File: config.mk
export PLATFORM = asap7
export DESIGN_NAME = mips_cpu_avalon_arbiter
export DESIGN_NICKNAME = d
export VERILOG_FILES = /design/src/rtl/mips_cpu_arb_pkg.sv /design/src/rtl/mips_cpu_arb_select.sv /design/src/rtl/mips_cpu_avalon_arbiter.sv
export SDC_FILE = /design/constraint.sdc
export NUM_CORES = 1
export LEC_CHECK = 0
export ABC_AREA = 1
export BUFFER_PORTS_ARGS = -buffer_cell BUFx4_ASAP7_75t_R
export CAP_MARGIN = 5
export CORE_UTILIZATION = 52
export CORNER = TC
export CTS_CLUSTER_SIZE = 10
export DETAILED_ROUTE_END_ITERATION = 10
export PLACE_DENSITY = 0.82
export SYNTH_ARGS = -nofsm -noshare
export SYNTH_HDL_FRONTEND = slang
export SYNTH_SLANG_ARGS = --single-unit
File: constraint.sdc
# times in ps, capacitances in fF
create_clock -name clk -period 570 [get_ports clk]
set_input_delay 114 -clock clk [delete_from_list [all_inputs] [get_ports clk]]
set_output_delay 114 -clock clk [all_outputs]
set_load 5 [all_outputs]
File: src/rtl/mips_cpu_arb_pkg.sv
// Shared types for the MIPS CPU Avalon arbiter.
//   arb_state_t : transfer sequencer states (IDLE -> BUSY -> GAP -> IDLE)
//   arb_owner_t : which CPU port owns the current/last transfer
//   BE_ALL      : byteenable driven for instruction fetches on a 32-bit bus
package mips_cpu_arb_pkg;
  typedef enum logic [1:0] {IDLE, BUSY, GAP} arb_state_t;
  typedef enum logic {OWN_INSTR, OWN_DATA} arb_owner_t;
  localparam logic [3:0] BE_ALL = 4'b1111;
endpackage

File: src/rtl/mips_cpu_arb_select.sv
// Combinational grant logic for the arbiter.
//   i_req, d_req  : pending requests from the fetch and data ports
//   last_owner    : owner of the last completed transfer (ARB_ROUND_ROBIN_EN only)
//   grant_valid   : at least one request pending
//   grant         : port to serve next
// Build option ARB_ROUND_ROBIN_EN: on contention, grant the port that did not
// own the last transfer. Without it the data port always wins contention.
module mips_cpu_arb_select
  import mips_cpu_arb_pkg::*;
(
  input  logic       i_req,
  input  logic       d_req,
`ifdef ARB_ROUND_ROBIN_EN
  input  arb_owner_t last_owner,
`endif
  output logic       grant_valid,
  output arb_owner_t grant
);
  always_comb begin
    grant_valid = i_req | d_req;
    grant       = d_req ? OWN_DATA : OWN_INSTR;
`ifdef ARB_ROUND_ROBIN_EN
    if (i_req && d_req)
      grant = (last_owner == OWN_DATA) ? OWN_INSTR : OWN_DATA;
`endif
  end
endmodule

File: src/rtl/mips_cpu_avalon_arbiter.sv
// Shares one Avalon-MM master port between the CPU fetch port (read-only)
// and data port (read/write), one transaction at a time.
//   clk, reset        : clock, async active-high reset
//   i_req/i_addr      : fetch request, held until i_ack
//   i_ack/i_rdata     : 1-cycle ack, fetched word held until next i_ack
//   d_req/d_we/d_addr/d_be/d_wdata : data request, held until d_ack
//   d_ack/d_rdata     : 1-cycle ack, read word held until next read ack
//   err               : pulses with ack when the watchdog aborted the transfer
//   avm_*             : registered Avalon-MM master signals
// Build option ARB_ROUND_ROBIN_EN: alternate grants on contention instead of
// fixed data-port priority. TIMEOUT=0 disables the BUSY watchdog.
module mips_cpu_avalon_arbiter
  import mips_cpu_arb_pkg::*;
#(
  parameter int ADDR_W  = 32,
  parameter int DATA_W  = 32,
  parameter int TIMEOUT = 1024
) (
  input  logic                clk,
  input  logic                reset,
  input  logic                i_req,
  input  logic [ADDR_W-1:0]   i_addr,
  output logic                i_ack,
  output logic [DATA_W-1:0]   i_rdata,
  input  logic                d_req,
  input  logic                d_we,
  input  logic [ADDR_W-1:0]   d_addr,
  input  logic [DATA_W/8-1:0] d_be,
  input  logic [DATA_W-1:0]   d_wdata,
  output logic                d_ack,
  output logic [DATA_W-1:0]   d_rdata,
  output logic                err,
  output logic [ADDR_W-1:0]   avm_address,
  output logic [DATA_W/8-1:0] avm_byteenable,
  output logic                avm_read,
  output logic                avm_write,
  output logic [DATA_W-1:0]   avm_writedata,
  input  logic                avm_waitrequest,
  input  logic [DATA_W-1:0]   avm_readdata
);
  localparam int TIMER_W = (TIMEOUT > 1) ? $clog2(TIMEOUT) : 1;

  arb_state_t         state, state_nxt;
  arb_owner_t         owner, grant;
  logic               grant_valid, done, abort, timeout_hit;
  logic [TIMER_W-1:0] timer;
`ifdef ARB_ROUND_ROBIN_EN
  arb_owner_t         last_owner;
`endif

  mips_cpu_arb_select u_select (
    .i_req       (i_req),
    .d_req       (d_req),
`ifdef ARB_ROUND_ROBIN_EN
    .last_owner  (last_owner),
`endif
    .grant_valid (grant_valid),
    .grant       (grant)
  );

  // Timer starts at 0 in the first BUSY cycle, so the hit lands on the
  // TIMEOUT-th BUSY cycle.
  assign timeout_hit = (TIMEOUT != 0) && (timer == TIMER_W'(TIMEOUT - 1));

  always_ff @(posedge clk or posedge reset) begin
    if (reset) state <= IDLE;
    else       state <= state_nxt;
  end

  always_comb begin
    state_nxt = state;
    done      = 1'b0;
    abort     = 1'b0;
    unique case (state)
      IDLE: if (grant_valid) state_nxt = BUSY;
      BUSY: begin
        // A real completion wins over a watchdog hit on the same edge.
        if ((avm_read || avm_write) && !avm_waitrequest) begin
          done      = 1'b1;
          state_nxt = GAP;
        end else if (timeout_hit) begin
          abort     = 1'b1;
          state_nxt = GAP;
        end
      end
      GAP:     state_nxt = IDLE;
      default: state_nxt = IDLE;
    endcase
  end

  always_ff @(posedge clk or posedge reset) begin
    if (reset) begin
      owner          <= OWN_INSTR;
      timer          <= '0;
      avm_address    <= '0;
      avm_byteenable <= '0;
      avm_read       <= 1'b0;
      avm_write      <= 1'b0;
      avm_writedata  <= '0;
      i_ack          <= 1'b0;
      d_ack          <= 1'b0;
      err            <= 1'b0;
      i_rdata        <= '0;
      d_rdata        <= '0;
`ifdef ARB_ROUND_ROBIN_EN
      last_owner     <= OWN_INSTR;
`endif
    end else begin
      i_ack <= 1'b0;
      d_ack <= 1'b0;
      err   <= 1'b0;
      if (state == IDLE && grant_valid) begin
        owner <= grant;
        timer <= '0;
        if (grant == OWN_DATA) begin
          avm_address    <= d_addr;
          avm_byteenable <= d_be;
          avm_writedata  <= d_wdata;
          avm_read       <= ~d_we;
          avm_write      <= d_we;
        end else begin
          avm_address    <= i_addr;
          avm_byteenable <= '1;
          avm_writedata  <= '0;
          avm_read       <= 1'b1;
          avm_write      <= 1'b0;
        end
      end
      if (state == BUSY) begin
        timer <= timer + 1'b1;
        if (done || abort) begin
          avm_read  <= 1'b0;
          avm_write <= 1'b0;
          err       <= abort;
          if (owner == OWN_DATA) d_ack <= 1'b1;
          else                   i_ack <= 1'b1;
          if (done && avm_read) begin
            if (owner == OWN_DATA) d_rdata <= avm_readdata;
            else                   i_rdata <= avm_readdata;
          end
`ifdef ARB_ROUND_ROBIN_EN
          last_owner <= owner;
`endif
        end
      end
    end
  end
endmodule

# Word-level counts from Yosys, hierarchy flattened
# Cells that the tools add are included.
[word_totals]
reg_bits = 150
input_bits = 138
output_inout_bits = 137
[op_classes]
n_addsub = 1
eq_ne = 4
n_mux = 31
bitwise = 3
n_reduce_logical = 11
[ops]
columns = ["operator", "count"]
rows = [
  ["32-bit two-way mux", 2],
  ["1-bit two-way mux", 22],
  ["10-bit two-way mux", 2],
  ["10-bit by 1-bit adder with 10-bit output (second input constant)", 1],
  ["10-bit == test (second input constant)", 1],
  ["4-bit AND reduction", 2],
  ["2-bit two-way mux", 3],
  ["4-bit two-way mux", 1],
  ["2-bit case mux with 2 select lines", 1],
  ["1-bit logical AND", 3],
  ["3-bit != test (second input constant)", 1],
  ["2-bit by 1-bit == test with 1-bit output (second input constant)", 1],
  ["2-bit zero test", 1],
  ["1-bit logical OR", 2],
  ["2-bit != test (second input constant)", 1],
  ["1-bit NOT", 2],
  ["2-bit AND reduction", 1],
  ["2-bit nonzero test", 1],
  ["1-bit zero test", 1],
  ["1-bit OR", 1],
]

# Longest topological paths before layout
# Gate-level depths: netlist (run 1).
[logic_depth]
depth_word = 7
depth_mapped = 8

# Modules after synthesis
# Synthesis (run 1) repeated with hierarchy kept, for this count alone.
[hier_totals]
hier_cells = 740
area_unflattened_um2 = 107.280
[modules_own_cells]
columns = ["module", "instances", "cells_per_inst", "area_each_um2", "seq_area_each_um2"]
rows = [
  ["mips_cpu_avalon_arbiter", 1, 736, 106.944, 56.862],
  ["mips_cpu_arb_select", 1, 4, 0.335, 0.000],
]

# Worst setup path before layout (run 1)
# Ideal clock, no wire load.
[synth_timing]
kind = "input port to flip-flop"
start = "input port avm_waitrequest"
end = "register i_rdata[0]"
setup_time_ps = 25.8
arrival_time_ps = 243.2
required_ps = 544.2
path_slack_ps = 301.0
stages = 6
path_cell_list = "INVx1 NAND2x1 OR3x1 BUFx3 BUFx2 AOI21x1"
[synth_between]
elab_chain_cells = 6
word_cells_on_any_way = 9
classes_between = "mux (4); reduce/logical (5)"
[synth_lines]
columns = ["item", "line", "text"]
rows = [
  ["start: declaration", "mips_cpu_avalon_arbiter.sv:38", "input logic avm_waitrequest,"],
  ["1-bit zero test (*)", "mips_cpu_avalon_arbiter.sv:78", "if ((avm_read || avm_write) && !avm_waitrequest) begin"],
  ["1-bit logical AND (*)", "mips_cpu_avalon_arbiter.sv:78", ""],
  ["1-bit two-way mux", "mips_cpu_avalon_arbiter.sv:78", ""],
  ["1-bit two-way mux", "mips_cpu_avalon_arbiter.sv:74", "unique case (state)"],
  ["1-bit logical OR or 1-bit logical AND (tied branches)", "mips_cpu_avalon_arbiter.sv:131, mips_cpu_avalon_arbiter.sv:137", ""],
  ["4-bit AND reduction (no line) (*)", "-", ""],
  ["end signal: assignment", "mips_cpu_avalon_arbiter.sv:139", "else i_rdata <= avm_readdata;"],
  ["end: declaration", "mips_cpu_avalon_arbiter.sv:24", "output logic [DATA_W-1:0] i_rdata,"],
]
# Every way passes the cells marked *; elsewhere a longest branch is shown, timed or not.
# A chain may end at the register's enable or synchronous reset.

# Worst setup path in the final report (run 1)
[layout_timing]
start = "register state[0]"
end = "register d_rdata[30]"
[layout_between]
elab_chain_cells = 4
word_cells_on_any_way = 6
classes_between = "eq/ne (1); mux (2); reduce/logical (3)"
[layout_lines]
columns = ["item", "line", "text"]
rows = [
  ["start: declaration", "mips_cpu_avalon_arbiter.sv:43", "arb_state_t state, state_nxt;"],
  ["start signal: assignment", "mips_cpu_avalon_arbiter.sv:67", "else state <= state_nxt;"],
  ["2-bit by 1-bit == test with 1-bit output (*)", "mips_cpu_avalon_arbiter.sv:74, mips_cpu_avalon_arbiter.sv:129", ""],
  ["1-bit two-way mux", "mips_cpu_avalon_arbiter.sv:74", ""],
  ["1-bit logical OR or 1-bit logical AND (tied branches)", "mips_cpu_avalon_arbiter.sv:131, mips_cpu_avalon_arbiter.sv:137", ""],
  ["4-bit AND reduction (no line) (*)", "-", ""],
  ["end signal: assignment", "mips_cpu_avalon_arbiter.sv:138", "if (owner == OWN_DATA) d_rdata <= avm_readdata;"],
  ["end: declaration", "mips_cpu_avalon_arbiter.sv:31", "output logic [DATA_W-1:0] d_rdata,"],
]
# Marked as above.

==> results of run 1 <==
power by group through the flow:
stage | logic [uW] | registers (uW) | clock network (uW)
finish | 883 | 590 | 286
global route | 918 | 597 | 299
CTS | 889 | 591 | 289
detailed placement | 888 | 598 | 0
global placement | 880 | 594 | 0
floorplan | 610 | 588 | 0
cell type report:
cell class / count / area [sq um] / share of cell area
inverters: 185 / 8.21 / 0.0564
well taps: 104 / 3.03 / 0.0208
clock inverters: 13 / 1.82 / 0.0125
clock buffers: 19 / 3.72 / 0.0255
repair buffers: 279 / 28.8 / 0.197
multi-input cells: 356 / 36.7 / 0.252
flip-flops and latches: 150 / 56.9 / 0.391
tie cells: 150 / 6.56 / 0.0451
worst min-delay path, cell delays in order:
cell and delay (ps):
BUFx4 23, NOR2x1 11, AOI21x1 8
cells by family (layout without fill, tap and decap cells):
logic type / after synthesis / in the layout / share of synthesized area
XOR/XNOR: 4 / 4 / 0.00606
flip-flops: 150 / 150 / 0.537
buffers and inverters: 222 / 496 / 0.117
other: 1 / 150 / 0.000413
AO/OA/AOI/OAI: 187 / 187 / 0.194
AND/OR/NAND/NOR: 165 / 165 / 0.146
through the flow:
step                setup WS, ps  total power, uW  cell area [sq um]  cells
floorplan                   49.3             1200                112    878
global route                 194             1810                146   1256
global placement             186             1470                140   1224
finish                       197             1760                146   1256
detailed placement           180             1490                140   1224
CTS                          208             1770                146   1256
worst paths after layout:
check,slack (ps),endpoint,startpoint,depth (start not counted)
min in group asynchronous,59,i_rdata[24]$_DFFE_PP0P_,reset,2
min reg2reg,57,i_rdata[20]$_DFFE_PP0P_,i_rdata[20]$_DFFE_PP0P_,1
max,197,d_rdata[30]$_DFFE_PP0P_,state[0]$_DFFE_PP0P_,6
max in group asynchronous,352,timer[4]$_DFFE_PP0P_,reset,3
min,57,i_rdata[20]$_DFFE_PP0P_,avm_readdata[20],3
max reg2reg,197,d_rdata[30]$_DFFE_PP0P_,state[0]$_DFFE_PP0P_,6
layer usage:
layer | track usage | vias up
M2 | 0.224 | 3956
M4 | 0.0499 | 166
M7 | 0 | -
M1 | - | 2885
M5 | 0.0450 | 0
M3 | 0.201 | 486
M6 | 0 | 0
state kept, by name, indices dropped and copies added, names as in the netlist:
signal,cells
d_rdata,32
timer,10
state,2
avm_read,1
i_rdata,32
d_ack,1
avm_writedata,32
avm_write,1
i_ack,1
err,1
avm_byteenable,4
avm_address,32
owner,1
cell usage in the layout (no fill, tap or decap), types with 4 or more instances in the layout:
master	count
AO21x1	68
AO22x1	32
AOI21x1	68
BUFx10	18
BUFx4	275
DFFASRHQNx1	150
INVx1	181
INVx5	4
NAND2x1	8
NOR2x1	133
NOR2x2	12
OA22x2	4
OAI21x1	8
OAI22x1	4
TIEHIx1	150
==> flow_metrics.tcl, run 1 <==
set metrics [dict create \
    ys_types 30 \
    peakVddDrop_v 0.00335 \
    start_util 0.531 \
    via_count 7493 \
    seq_power_share 0.335 \
    power_frac_clock 0.163 \
    setup.worst_path.start_class "flip-flop" \
    dieHeight_um 16.3 \
    cts_setup_buffers 0 \
    nFillCells 999 \
    fin_crit_ps 373 \
    clock_sinks 150 \
    path_max_fanout 38 \
    via_per_inst 5.97 \
    p_per_area_nw_per_um2 12100 \
    rsz0062_at_grt "false" \
    required_ps 630 \
    dpl.hpwl_um 1770 \
    cpPeakStageDelay_ps 83 \
    yosys_warnings 1 \
    fmax_ghz 2.68 \
    htreeDepth 4 \
    cts.path.max_buffers 2 \
    core-area_sq_um 199 \
    diodes 0 \
    synth.top_cell.area_share 0.537 \
    p_leak_uw 0.104 \
    path_delay_family "simple AND/OR/NAND/NOR gates" \
    clock_latency_ps 84 \
    setup_tns_ps 0 \
    grt_max_degree 99 \
    ys_ff_latch 150 \
    synth_cells 729 \
    synth_ff_type "DFFASRHQNx1" \
    worst_path_max_delay_cell "OR3x2" \
    cp_num_buf_inv 2 \
    firstDrtPassIters 4 \
    post-route-util 0.730 \
    grt_pass1_vias 7114 \
    drive_gt1_frac 0.294 \
    max_cap_violations 0 \
    maxSlewViolCount 0 \
    cts_buffers 17 \
    grt_usage 0.105 \
    drt-total-wl_um 2250 \
    netSwitchingPower_uw 736 \
    yosys-top-cells-count "INVx1 (183), DFFASRHQNx1 (150), NOR2x1 (133)" \
    drtIter0Drc 177 \
    drcViolationCount 0 \
    cts_hold_buffers 0 \
    p_int_uw 1020 \
    final_hold_viol_count 0 \
    status "finished, final reports clean" \
    cts_tree "done" \
    wl_m3_um 1060 \
    die_w_um 16.3 \
    synth_area_leader_cell "DFFASRHQNx1" \
    gp_congestion 0.563 \
    p_sw_frac 0.418 \
    m4_length_um 279 \
    die-area_sq_um 265 \
    finalCritPeriodShare 0.654 \
    setup_viol 0 \
    clk_pin_slew_ps 18 \
    wl_per_cell_um 1.79 \
    worst_slew_pin_slew_ps 227 \
    clockRootBuffer "BUFx4" \
    port_buffers 274 \
    ios 275 \
    crit_type "reg2reg" \
    post_cts_resize_count 0 \
    netlist_area_sq_um 106 \
    num-nets-final 1277 \
    synth.avg_cell_area_sq_um 0.145 \
    fin_worst_skew_ps 5.92 \
    synthTopCellsByArea "DFFASRHQNx1 (54%), NOR2x1 (11%), INVx1 (7.6%)" \
    grt.overflow.total 0 \
    drt-m2-wl_um 765 \
    ys_seq_area_frac 0.537 \
    grt_first_pass_wirelength_um 3570 \
    rows 52 \
    whs_ps 57.0 \
    crit_chain "INVx3 > NAND2x2 > OR3x2 > BUFx10 > NOR2x1 > AOI21x1" \
    endpoint_kind "flip-flop" \
    yosysMostFrequentCell "INVx1" \
    postRouteAntennaNets 0 \
    worst_slew_margin_rel 0.289 \
    areaGrowthSynthToFinish_pct 37.5 \
    top_layer "M5" \
    holdCritPathClass "in2reg" \
    cp.arrival_ps 432 \
    async_flop_share 1.00 \
    combPwrFrac 0.502 \
]
Power figures use the tool's default switching activity.
==> inputs of run 2 (changes only) <==
--- a/config.mk
+++ b/config.mk
@@ -5,14 +5,14 @@
 export SDC_FILE = /design/constraint.sdc
 export NUM_CORES = 1
 export LEC_CHECK = 0
-export ABC_AREA = 1
+export ABC_AREA = 0
 export BUFFER_PORTS_ARGS = -buffer_cell BUFx4_ASAP7_75t_R
 export CAP_MARGIN = 5
-export CORE_UTILIZATION = 52
+export CORE_UTILIZATION = 47
 export CORNER = TC
 export CTS_CLUSTER_SIZE = 10
 export DETAILED_ROUTE_END_ITERATION = 10
-export PLACE_DENSITY = 0.82
+export PLACE_DENSITY = 0.79
 export SYNTH_ARGS = -nofsm -noshare
 export SYNTH_HDL_FRONTEND = slang
 export SYNTH_SLANG_ARGS = --single-unit
==> constraint.sdc (replaced) <==
# times in ps, capacitances in fF
create_clock -name clk -period 313 [get_ports clk]
set_input_delay 62.6 -clock clk [delete_from_list [all_inputs] [get_ports clk]]
set_output_delay 62.6 -clock clk [all_outputs]
set_load 5 [all_outputs]
==> run 2 against run 1 <==
Synthesized area fell by 4.9%. Largest power group unchanged. Critical endpoint is now d_rdata[5]$_DFFE_PP0P_. Highest routed layer unchanged. Global-route usage is 0.40 points lower. Sequential power increased by 90%.
==> flow_metrics.tcl, run 2 <==
set metrics [dict create \
    die-area_sq_um 277 \
    finalCritPeriodShare 0.981 \
    fmax_ghz 3.26 \
    firstDrtPassIters 4 \
    grt_max_degree 70 \
    grt_first_pass_wirelength_um 3640 \
    holdCritPathClass "in2reg" \
    grt_usage 0.101 \
    worst_slew_margin_rel 0.568 \
    busiest_layer "M2" \
    clock_sinks 150 \
    cpPeakStageDelay_ps 81 \
    yosys_warnings 1 \
    cts_setup_buffers 0 \
    path_max_fanout 64 \
    setup_viol 0 \
    grt.overflow.total 0 \
    yosys-top-cells-count "INVx1 (186), DFFASRHQNx1 (150), NAND2x1 (98)" \
    postRouteAntennaNets 0 \
    grt_use_m3 0.179 \
    grt_pass1_vias 7168 \
    cts_buffers 17 \
    start_util 0.483 \
    setup_tns_ps 0 \
    grtUsagem2 0.228 \
    final_hold_viol_count 0 \
    clockRootBuffer "BUFx4" \
    grt_use_m4 0.0538 \
    fin_worst_skew_ps 7.92 \
    required_ps 377 \
    port_buffers 274 \
    path_delay_family "simple AND/OR/NAND/NOR gates" \
    clock_latency_ps 86 \
    crit_type "reg2reg" \
    power_frac_clock 0.151 \
    p_total_uw 3340 \
    max_cap_violations 0 \
    r2r-start "state[1]$_DFFE_PP0P_" \
    areaGrowthSynthToFinish_pct 41.0 \
    htreeDepth 4 \
    synth_area_leader_cell "DFFASRHQNx1" \
    fin_cells 1233 \
    endpoint_kind "flip-flop" \
    ys_ff_latch 150 \
    netlist_area_sq_um 101 \
    drt-m2-wl_um 805 \
    synth.top_cell.area_share 0.564 \
    num-nets-final 1253 \
    critPathLaunch "state[1]$_DFFE_PP0P_" \
    status "finished, final reports clean" \
    combPwrFrac 0.513 \
    drt-total-wl_um 2290 \
    via_per_inst 6.18 \
    drcViolationCount 0 \
    ys_types 21 \
    dpl.hpwl_um 1760 \
    cts.path.max_buffers 2 \
    peakVddDrop_v 0.00723 \
    nFillCells 1134 \
    gp_congestion 0.558 \
    preCtsSetupSlack_ps 18.8 \
    ios 275 \
    m4_length_um 308 \
    crit_chain "INVx1 > OR5x1 > BUFx6f > NAND2x1 > OA21x2" \
    cts_tree "done" \
    synth.avg_cell_area_sq_um 0.145 \
    synth_ff_type "DFFASRHQNx1" \
    cp_num_buf_inv 2 \
    diodes 0 \
    rsz0062_at_grt "false" \
    drive_gt1_frac 0.383 \
    dieHeight_um 16.6 \
    worst_slack_ps 5.93 \
    p_leak_uw 0.105 \
    seq_power_share 0.336 \
    wl_per_cell_um 1.86 \
    hold_start "d_be[1]" \
    dp.cells 1199 \
    cp.arrival_ps 371 \
    die_w_um 16.6 \
    core-area_sq_um 209 \
    async_flop_share 1.00 \
    clk_pin_slew_ps 15 \
    fin_crit_ps 307 \
    maxSlewViolCount 0 \
    netSwitchingPower_uw 1340 \
    final_cell_mix "BUFx4 (275), INVx1 (185), DFFASRHQNx1 (150), TIEHIx1 (150), NAND2x1 (98)" \
    worst_slew_pin_slew_ps 138 \
    p_sw_frac 0.401 \
    setup.worst_path.start_class "flip-flop" \
    synthTopCellsByArea "DFFASRHQNx1 (56%), NAND2x1 (8.5%), INVx1 (8.1%)" \
    p_int_uw 2000 \
    drtIter0Drc 105 \
    via_count 7614 \
    wl_m3_um 1030 \
    ys_seq_area_frac 0.564 \
    worst_path_max_delay_cell "DFFASRHQNx1" \
    final_common_cell "BUFx4" \
    rows 53 \
    yosysMostFrequentCell "INVx1" \
    synth_cells 697 \
    p_per_area_nw_per_um2 23500 \
]
-- run 2: cell count changes in the layout (fill, tap and decap cells not counted), moves of 12 or more --
| cell | delta |
|---|---|
| NOR2x1 | -127 |
| NAND2x1 | +90 |
| OA21x2 | +64 |
| AO21x1 | -58 |
| OA211x2 | +36 |
| AOI21x1 | -33 |
| AO22x1 | -32 |
| AO32x1 | +32 |
| NOR2x2 | -12 |
-- run 2: area by class of cell --
type | instances | area [sq um] | area share
tie cells | 150 | 6.56 | 0.0462
repair buffers | 292 | 29.9 | 0.211
well taps | 106 | 3.09 | 0.0218
inverters | 186 | 8.18 | 0.0576
flip-flops and latches | 150 | 56.9 | 0.400
multi-input cells | 318 | 32.5 | 0.229
clock buffers | 21 | 4.02 | 0.0283
clock inverters | 10 | 0.860 | 0.00606
-- run 2: kinds of logic (layout without fill, tap and decap cells) --
| kind of cell | Yosys count | after routing | share of synthesized area |
|---|---|---|---|
| AO/OA/AOI/OAI | 190 | 190 | 0.210 |
| flip-flops | 150 | 150 | 0.564 |
| buffers and inverters | 228 | 509 | 0.112 |
| AND/OR/NAND/NOR | 128 | 128 | 0.113 |
| other | 1 | 150 | 0.000434 |
-- run 2: worst paths after layout --
kind	cells past startpoint	slack, ps	endpoint
worst max-delay path	5	6	d_rdata[5]$_DFFE_PP0P_
max in group asynchronous	4	189	avm_writedata[2]$_DFFE_PP0P_
min in group asynchronous	3	18	avm_writedata[27]$_DFFE_PP0P_
worst min-delay path	3	4	avm_byteenable[1]$_DFFE_PP0P_
worst max register to register	5	6	d_rdata[5]$_DFFE_PP0P_
worst min register to register	1	57	avm_address[7]$_DFFE_PP0P_
-- run 2: layer usage --
metal	part of all wire	up-vias
M3	0.45	537
M4	0.13	160
M6	0	0
M5	0.063	0
M7	0	-
M1	-	2884
M2	0.35	4033
-- run 2: tightest hold or removal path: stages --
cell and delay (ps):
BUFx4 22, INVx1 9, AOI22x1 10
-- run 2: metrics by stage --
| step | hold slack [ps] | utilization | cell area (sq um) |
|---|---|---|---|
| after global routing | 0.104 | 0.681 | 142 |
| after detailed placement | 57.4 | 0.656 | 137 |
| after CTS | 3.67 | 0.680 | 142 |
| after global placement | 57.2 | 0.656 | 137 |
| after floorplan | 55.2 | - | 107 |
| final | 4.21 | 0.681 | 142 |
-- run 2: what timing repair did --
item | 4_1_cts | 5_1_grt
endpoints found under the hold margin | 1 | 7
hold buffers | 1 | 2
resized for setup | 0 | 0
setup endpoints to repair | 0 | 0
-- run 2: power by group through the flow --
stage | Sequential (uW) | Clock (uW) | Combinational, uW
global placement | 1130 | 0 | 1710
global route | 1140 | 530 | 1780
CTS | 1120 | 510 | 1730
finish | 1120 | 504 | 1710
floorplan | 1110 | 0 | 1170
detailed placement | 1130 | 0 | 1720
==> inputs of run 3 (changes only) <==
--- a/config.mk
+++ b/config.mk
@@ -12,6 +12,7 @@
 export CORNER = TC
 export CTS_CLUSTER_SIZE = 10
 export DETAILED_ROUTE_END_ITERATION = 10
+export MAX_ROUTING_LAYER = M5
 export PLACE_DENSITY = 0.79
 export SYNTH_ARGS = -nofsm -noshare
 export SYNTH_HDL_FRONTEND = slang
==> run 3 against run 2 <==
Clock power up 2%. Via count fell by 0.66%. Wire length shrank 1.5%. Worst hold slack gained 1.9 ps. Utilization up 0.26 points. Count of clock-buffer cells in the layout is 1 higher. Final area is 0.38% higher. Non-clock buffer count rose by 3.
==> flow_metrics.tcl, run 3 (synthesized netlist as in run 2, its figures left out) <==
set metrics [dict create \
    areaGrowthSynthToFinish_pct 41.5 \
    peakVddDrop_v 0.00689 \
    dieHeight_um 16.6 \
    rows 53 \
    grt_max_degree 77 \
    regArea_sq_um 56.9 \
    fin_crit_ps 306 \
    p_leak_uw 0.105 \
    p_sw_frac 0.399 \
    holdCritPathClass "in2reg" \
    critPathLaunch "state[1]$_DFFE_PP0P_" \
    maxSlewViolCount 0 \
    cts_tree "done" \
    die_w_um 16.6 \
    grt_pass1_vias 7148 \
    cp.arrival_ps 368 \
    nFillCells 1090 \
    clk_pin_slew_ps 16 \
    gp_congestion 0.602 \
    final_hold_viol_count 0 \
    r2r-start "state[1]$_DFFE_PP0P_" \
    grt_use_m4 0.0426 \
    dpl.hpwl_um 1750 \
    ios 275 \
    clock_latency_ps 84 \
    crit_type "reg2reg" \
    grt.overflow.total 0 \
    path_max_fanout 64 \
    required_ps 375 \
    start_util 0.483 \
    grt_first_pass_wirelength_um 3610 \
    htreeDepth 4 \
    grt_use_m3 0.175 \
    cts_buffers 17 \
    status "finished, final reports clean" \
    setup_tns_ps 0 \
    drcViolationCount 0 \
    num-nets-final 1256 \
    grtUsagem2 0.235 \
    core-area_sq_um 209 \
    worst_slew_pin_slew_ps 144 \
    place_area_sq_um 137 \
    finalCritPeriodShare 0.978 \
    setup.worst_path.start_class "flip-flop" \
    finalInstanceArea_sq_um 143 \
    endpoint_kind "flip-flop" \
    setup_viol 0 \
    drtIter0Drc 235 \
    post_cts_resize_count 0 \
    clockRootBuffer "BUFx4" \
    fmax_ghz 3.27 \
    worst_slew_margin_rel 0.551 \
    power_frac_clock 0.153 \
    fin_worst_skew_ps 7.21 \
    via_per_inst 6.12 \
    diodes 0 \
    p_per_area_nw_per_um2 23500 \
    rsz0062_at_grt "false" \
    cts.path.max_buffers 2 \
    via_count 7564 \
    netSwitchingPower_uw 1340 \
    seq_power_share 0.335 \
    clock_sinks 150 \
    combPwrFrac 0.512 \
    grt_usage 0.129 \
    final_common_cell "BUFx4" \
    drt-total-wl_um 2260 \
    postRouteAntennaNets 0 \
    port_buffers 274 \
    final_cell_mix "BUFx4 (275), INVx1 (185), DFFASRHQNx1 (150), TIEHIx1 (150), NAND2x1 (98)" \
    die-area_sq_um 277 \
    wl_per_cell_um 1.83 \
    multi_input_area_sq_um 32.5 \
    hold_start "d_be[2]" \
    firstDrtPassIters 4 \
    busiest_layer "M2" \
    p_int_uw 2010 \
    drive_gt1_frac 0.385 \
    max_cap_violations 0 \
]
-- run 3: cell count changes in the layout (fill, tap and decap cells not counted) --
cell / before / now
INVx5: 1 / 0
BUFx10: 18 / 19
INVx3: 6 / 4
BUFx6f: 7 / 8
BUFx2: 4 / 6
INVx4: 2 / 3
INVx6: 2 / 3
BUFx8: 1 / 2
BUFx3: 8 / 7
-- run 3: per-stage QoR --
step                       util  std cells  worst slack, ps  power, uW  hold slack [ps]
after floorplan               -        846             42.8       2280             55.2
after global placement    0.657       1199             27.4       2840             57.1
after detailed placement  0.657       1199             21.3       2860             57.7
after CTS                 0.682       1232             16.1       3370             4.12
after global routing      0.683       1236             6.47       3460             2.05
final                     0.683       1236             6.74       3350             6.15
-- run 3: area by class of cell --
type | count | share of cell area
repair buffers | 295 | 0.213
multi-input cells | 318 | 0.228
well taps | 106 | 0.0217
inverters | 186 | 0.0574
clock inverters | 9 | 0.00573
clock buffers | 22 | 0.0295
flip-flops and latches | 150 | 0.399
tie cells | 150 | 0.0460
-- run 3: power groups by stage --
| stage | Sequential (uW) | Clock (uW) | Combinational (uW) |
|---|---|---|---|
| global route | 1140 | 537 | 1780 |
| finish | 1120 | 512 | 1710 |
| detailed placement | 1140 | 0 | 1720 |
| floorplan | 1110 | 0 | 1170 |
| global placement | 1130 | 0 | 1710 |
| CTS | 1120 | 519 | 1720 |
-- run 3: path summary, 6_finish.rpt --
| path | cells past startpoint | end | slack, ps |
|---|---|---|---|
| min in group asynchronous | 3 | avm_writedata[24]$_DFFE_PP0P_ | 18 |
| min | 3 | avm_byteenable[2]$_DFFE_PP0P_ | 6 |
| max in group asynchronous | 4 | avm_writedata[2]$_DFFE_PP0P_ | 198 |
| max reg2reg | 5 | d_rdata[13]$_DFFE_PP0P_ | 7 |
| max | 5 | d_rdata[13]$_DFFE_PP0P_ | 7 |
| min reg2reg | 1 | avm_byteenable[1]$_DFFE_PP0P_ | 57 |
-- run 3: per-layer routing --
layer	up-vias	wire length, um
M1	2890	-
M2	3965	826
M3	548	1000
M4	161	275
M5	0	154
M6	0	0
M7	-	0
-- run 3: critical path, stage by stage (launching register included) --
cell         delay [ps]
DFFASRHQNx1          75
INVx1                27
OR5x1                54
BUFx6f               41
NAND2x1              30
OA21x2               26
-- run 3: repair_timing --
action,4_1_cts,5_1_grt
setup buffers,0,1
setup endpoints to repair,0,8
hold buffers,2,3
endpoints found under the hold margin,5,3
